<file path="config.mk">
export PLATFORM = ihp-sg13g2
export DESIGN_NAME = seq_step_scheduler
export DESIGN_NICKNAME = d
export VERILOG_FILES = /design/src/rtl/seq_sched_pkg.sv /design/src/rtl/seq_next_sel.sv /design/src/rtl/seq_step_scheduler.sv
export SDC_FILE = /design/constraint.sdc
export NUM_CORES = 1
export LEC_CHECK = 0
export ABC_AREA = 1
export BUFFER_PORTS_ARGS = -buffer_cell sg13g2_buf_4
export CORE_AREA = 18 18 126 129
export DETAILED_ROUTE_END_ITERATION = 10
export DIE_AREA = 0 0 144 147
export PLACE_DENSITY = 0.5
export SYNTH_ARGS = -nofsm -noshare
export SYNTH_HDL_FRONTEND = slang
export SYNTH_HIERARCHICAL = 1
export SYNTH_SLANG_ARGS = --single-unit
</file>
<file path="constraint.sdc">
create_clock -name clk -period 6.65 [get_ports clk]
set_input_delay 0.3325 -clock clk [delete_from_list [all_inputs] [get_ports clk]]
set_output_delay 0.3325 -clock clk [all_outputs]
set_load 0.02 [all_outputs]
</file>
<file path="src/rtl/seq_sched_pkg.sv">
// Shared types and constants for the sequence step scheduler.
// SEQ_SCHED_LOOP_EN selects endless auto rotation instead of a single pass.
package seq_sched_pkg;

   typedef enum logic [2:0] {
      StIdle,
      StClear,
      StRun,
      StSwitch,
      StDone
   } sched_state_e;

   localparam logic [2:0] SEQ_SQRS = 3'd0;
   localparam logic [2:0] SEQ_EXP3 = 3'd1;
   localparam logic [2:0] SEQ_TRI  = 3'd2;
   localparam logic [2:0] SEQ_FIB  = 3'd3;
   localparam logic [2:0] SEQ_PELL = 3'd4;
   localparam logic [2:0] SEQ_LUC  = 3'd5;
   localparam logic [2:0] SEQ_PAD  = 3'd6;
   localparam logic [2:0] SEQ_SYLV = 3'd7;

`ifdef SEQ_SCHED_LOOP_EN
   localparam bit LOOP_EN = 1'b1;
`else
   localparam bit LOOP_EN = 1'b0;
`endif

endpackage

</file>
<file path="src/rtl/seq_next_sel.sv">
// Rotating-priority finder: first set mask bit strictly after idx_i, with idx_i itself last.
// wrapped_o flags a hit at or below idx_i, i.e. the search passed the top index.
module seq_next_sel #(
   parameter int unsigned NUM_SEQ = 8,
   parameter int unsigned SEL_W   = 3
) (
   input  logic [NUM_SEQ-1:0] mask_i,
   input  logic [SEL_W-1:0]   idx_i,
   output logic               found_o,
   output logic [SEL_W-1:0]   next_o,
   output logic               wrapped_o
);

   logic [SEL_W-1:0] cand;

   always_comb begin
      found_o   = 1'b0;
      next_o    = idx_i;
      wrapped_o = 1'b0;
      cand      = '0;
      // k == NUM_SEQ truncates to offset 0, so the current index is tried last
      for (int unsigned k = 1; k <= NUM_SEQ; k++) begin
         cand = idx_i + SEL_W'(k);
         if (!found_o && mask_i[cand]) begin
            found_o   = 1'b1;
            next_o    = cand;
            wrapped_o = (cand <= idx_i);
         end
      end
   end

endmodule

</file>
<file path="src/rtl/seq_step_scheduler.sv">
// Sequences the eight term generators: select, one-cycle clear and tick-gated step strobe.
// Define SEQ_SCHED_LOOP_EN to make auto mode rotate forever instead of stopping in DONE.
module seq_step_scheduler
   import seq_sched_pkg::*;
#(
   parameter int unsigned NUM_SEQ = 8,
   parameter int unsigned SEL_W   = 3,
   parameter int unsigned TERM_W  = 8
) (
   input  logic               clk,
   input  logic               rst_n,
   input  logic               tick_i,
   input  logic               start_i,
   input  logic               stop_i,
   input  logic               auto_mode_i,
   input  logic [SEL_W-1:0]   manual_sel_i,
   input  logic [NUM_SEQ-1:0] enable_mask_i,
   input  logic [TERM_W-1:0]  terms_i,
   output logic [SEL_W-1:0]   sel_o,
   output logic               gen_clr_o,
   output logic               step_en_o,
   output logic [TERM_W-1:0]  term_idx_o,
   output logic               seq_switch_o,
   output logic               busy_o,
   output logic               done_o
);

   sched_state_e state_q, state_d;

   logic [SEL_W-1:0]  sel_q, sel_d;
   logic [TERM_W-1:0] term_idx_q, term_idx_d;
   logic              gen_clr_q, gen_clr_d;
   logic              step_en_q, step_en_d;
   logic              seq_switch_q, seq_switch_d;
   logic              busy_q, busy_d;
   logic              done_q, done_d;
   logic              auto_q, auto_d;

   logic [SEL_W-1:0]  find_idx;
   logic              find_found;
   logic [SEL_W-1:0]  find_next;
   logic              find_wrapped;

   // Searching after the top index yields the lowest set bit, which is what start needs
   assign find_idx = (state_q == StSwitch) ? sel_q : SEL_W'(NUM_SEQ - 1);

   seq_next_sel #(
      .NUM_SEQ (NUM_SEQ),
      .SEL_W   (SEL_W)
   ) u_next_sel (
      .mask_i    (enable_mask_i),
      .idx_i     (find_idx),
      .found_o   (find_found),
      .next_o    (find_next),
      .wrapped_o (find_wrapped)
   );

   always_comb begin
      state_d    = state_q;
      sel_d      = sel_q;
      term_idx_d = term_idx_q;
      auto_d     = auto_q;
      step_en_d  = 1'b0;

      unique case (state_q)
         StIdle, StDone: begin
            if (start_i) begin
               if (!auto_mode_i) begin
                  sel_d   = manual_sel_i;
                  auto_d  = 1'b0;
                  state_d = StClear;
               end else if (find_found) begin
                  sel_d   = find_next;
                  auto_d  = 1'b1;
                  state_d = StClear;
               end
            end
         end

         StClear: begin
            state_d = StRun;
         end

         StRun: begin
            if (!auto_q && (manual_sel_i != sel_q)) begin
               sel_d   = manual_sel_i;
               state_d = StClear;
            end else if (tick_i) begin
               step_en_d  = 1'b1;
               term_idx_d = term_idx_q + TERM_W'(1);
               // terms == 0 matches when the counter wraps, giving 2^TERM_W terms
               if (auto_q && (term_idx_d == terms_i)) begin
                  state_d = StSwitch;
               end
            end
         end

         StSwitch: begin
            if (!find_found) begin
               state_d = StIdle;
            end else if (find_wrapped && !LOOP_EN) begin
               state_d = StDone;
            end else begin
               sel_d   = find_next;
               state_d = StClear;
            end
         end

         default: begin
            state_d = StIdle;
         end
      endcase

      if (state_d == StClear) begin
         term_idx_d = '0;
      end

      if (stop_i) begin
         state_d    = StIdle;
         sel_d      = sel_q;
         term_idx_d = term_idx_q;
         auto_d     = auto_q;
         step_en_d  = 1'b0;
      end

      gen_clr_d    = (state_d == StClear);
      seq_switch_d = (state_d == StSwitch);
      busy_d       = (state_d == StClear) || (state_d == StRun) || (state_d == StSwitch);
      done_d       = (state_d == StDone);
   end

   always_ff @(posedge clk or negedge rst_n) begin
      if (!rst_n) begin
         state_q      <= StIdle;
         sel_q        <= '0;
         term_idx_q   <= '0;
         gen_clr_q    <= 1'b0;
         step_en_q    <= 1'b0;
         seq_switch_q <= 1'b0;
         busy_q       <= 1'b0;
         done_q       <= 1'b0;
         auto_q       <= 1'b0;
      end else begin
         state_q      <= state_d;
         sel_q        <= sel_d;
         term_idx_q   <= term_idx_d;
         gen_clr_q    <= gen_clr_d;
         step_en_q    <= step_en_d;
         seq_switch_q <= seq_switch_d;
         busy_q       <= busy_d;
         done_q       <= done_d;
         auto_q       <= auto_d;
      end
   end

   assign sel_o        = sel_q;
   assign gen_clr_o    = gen_clr_q;
   assign step_en_o    = step_en_q;
   assign term_idx_o   = term_idx_q;
   assign seq_switch_o = seq_switch_q;
   assign busy_o       = busy_q;
   assign done_o       = done_q;

endmodule
</file>
==> results.txt <==
clock sinks: 19
filler cell count in the final layout: 836
Synth top cells by count: nand2_1 (81), inv_1 (50), nand3_1 (39)
count of antenna diodes in the layout: 0
mapped cell area: 0.00340 mm²
total routed wirelength: 7420 µm
top-area cell type share of the netlist area: 27.4%
flip-flop and latch area: 931 µm²
hold-fix buffer count after cts: 0
fraction of layout instances using a drive strength above 1: 17.3%
Hold Crit Start: stop_i
total count of hold-check failures in the final report: 0
number of placement rows: 29
setup TNS: 0 ps
end point of the critical path: term_idx_o[1]
Setup CP Type: register to register
die outline area: 0.0212 mm²
clock latency on the worst-skew pair: 190 ps
post-synthesis instance total: 311
via-per-instance ratio: 5.58
total via count in the routed design: 2,003
post-cts resize count: 0
minimum setup slack among reg-to-reg paths: 3510 ps
number of global-route vias before repair: 2,032
count of synthesis-stage warnings from yosys: 4
overall routing resource usage: 4.91%
sequential fraction of the synthesis area: 27.4%
max-slew violation total from the final report: 0
post-synthesis sequential element count: 19
Die Span Y: 147 µm
Cell Count Post-Placement: 353
Startpoint Class: register
synth-to-layout area growth: 17.7%
Reg2Reg Capture Point: term_idx_o[1]
number of well taps: 0
port buffer count: 40
max_cap viols: 0
library cell occupying the most area in the post-synthesis netlist: dfrbpq_1
cell-by-cell trace of the critical path: nor2_1 -> nand2_1 -> inv_1 -> nand2_1 -> inv_1 -> buf_1 -> nand2_1 -> nand2_1 -> nand2_1 -> nand3_1 -> nand2_2 -> nor2_2 -> nand3_1 -> nor2b_2 -> and3_1 -> nand2_1 -> o21ai_1 -> inv_1 -> a21oi_1 -> nand2_2 -> nand3_1 -> buf_1 -> nand3_1 -> nand2_1
final worst path period share: 47.2%
clock-pin slew reported for the worst setup and hold paths after clock tree synthesis: 40 ps
most common flop cell mapped by yosys: dfrbpq_1
top achievable clock speed: 319 MHz
Final Instance Count excl. Fillers: 359
count of pins on the block boundary: 41
shortest clock period the worst path allows after layout: 3140 ps
number of distinct library cells after synthesis: 26
htree depth: 2
antenna violations before repair: 0
unrepaired setup endpoints after global routing: false
Hold/Removal Path Class: input pin to register
final global-route overflow total: 0
count of buffers added by post-CTS timing repair for setup: 0
starting density of the core: 28.8%
leakage component of the power: 497 nW
count leader, synth: nand2_1
setup clock skew after layout: 1.49 ps
top cells by area, synth: dfrbpq_1 (27%), nand2_1 (17%), nand3_1 (10%)
root buffer selected by CTS: buf_4
DRC violations left: 0
pin count of the biggest net entering global routing: 9
net count reported at finish: 385
DRT Pass-1 Iters: 4
total nets after synthesis: 336
depth of the most critical reg-to-reg path: 24
clock tree from TritonCTS: built
Longest Clk Path Bufs: 2
remaining antenna violation count: 0
endpoint class of the critical path: register
outcome: finished, final reports clean
Placed Instance Area: 0.00392 mm²
cell area after layout: 0.00400 mm²
clock buffer count from CTS: 5
crit path max fanout: 8
FF-to-FF Start: done_o
Post-DP HPWL: 6280 µm
wire length of the first global-routing pass: 12,200 µm
power density relative to cell area: 97.9 mW/mm²
Worst EP arrival: 3210 ps
total power draw: 0.391 mW
Crit. Startpoint: done_o
syn avg cell area: 10.9 µm²
area of the multi-input gates: 0.00208 mm²
slowest library cell on the worst path: dfrbpq_1
area of the placeable core: 0.0118 mm²
number of max-fanout violations in the final report: 0
Avg WL per Cell: 20.7 µm
crit-path max cell delay: 220 ps
required arrival time at the worst endpoint: 6720 ps
Worst Max-Slew Pin Slew: 306 ps
Die Span X: 144 µm
count of routing violations after the opening detailed-route iteration: 127
endpoints failing setup: 0
GP Congestion: 0.489
Rel. slew slack: 87.8%
CP dominant cell by count: nand2_1
worst ir drop on vdd: 1.65 mV
[area by class of cell]
type	instances	area share, %
multi-input combinational	236	52.0
inverter	51	6.99
timing repair buffer	47	15.8
clock buffer	5	1.82
clock inverter	1	0.136
sequential	19	23.3
[cell families after synthesis]
kind of cell / count (synthesis) / synth area share (%)
buffers and inverters: 56 / 11.4
DFF: 19 / 27.4
xor gates and xnor gates: 9 / 3.85
and+or+nand+nor: 196 / 48.2
AOI/OAI and AO/OA: 30 / 8.54
muxes: 1 / 0.534
[power by group]
group	switching [mW]	internal (mW)	total, mW
Sequential	0.0144	0.183	0.198
Clock	0.0253	0.0280	0.0538
Combinational	0.0791	0.0606	0.140
[critical path, delay by kind of cell (launching register included)]
family,cells,cell delay (ps)
AO/OA/AOI/OAI,2,260
buffers and inverters,5,700
flip-flops,1,220
AND/OR/NAND/NOR,17,1830
[routing by layer]
| layer | GRT usage [%] | vias to the layer above | routed length (µm) |
|---|---|---|---|
| Metal4 | 0 | 0 | 34 |
| Metal2 | 12.8 | 898 | 4230 |
| Metal3 | 7.51 | 13 | 3160 |
| Metal1 | - | 1092 | - |
| Metal5 | 0 | - | 0 |
[how the worst min path moves through the flow]
stage | to | cells after the start
2_1_floorplan | auto_q | 2
3_3_place_gp | auto_q | 2
3_5_place_dp | auto_q | 2
4_1_cts | done_o | 2
5_1_grt | done_o | 2
6_report | done_o | 2
[per-stage QoR]
stage / worst slack, ps / hold WS [ps] / utilization [%]
finish: 3510 / 285 / 33.9
global route: 3130 / 270 / 33.9
CTS: 3540 / 280 / 33.9
detailed placement: 3570 / 306 / 33.3
global placement: 3640 / 303 / 33.3
floorplan: 4210 / 276 / -
[placed cells by master, fill, tap and decap left out, drive strengths merged]
cell	synthesis	layout
a21o	2	2
a21oi	12	12
a22oi	3	3
and2	1	1
and3	3	3
buf	5	52
dfrbpq	19	19
inv	51	52
mux2	1	1
nand2	90	90
nand2b	13	13
nand3	39	39
nand3b	1	1
nand4	8	8
nor2	35	35
nor2b	3	3
nor3	2	2
o21ai	13	13
or3	1	1
xnor2	9	9
[registers in the layout, indices dropped and copies added, names as in the netlist]
register      count
state_q           2
done_o            1
busy_o            1
seq_switch_o      1
gen_clr_o         1
step_en_o         1
auto_q            1
sel_o             3
term_idx_o        8
(Power assumes the default switching activity.)
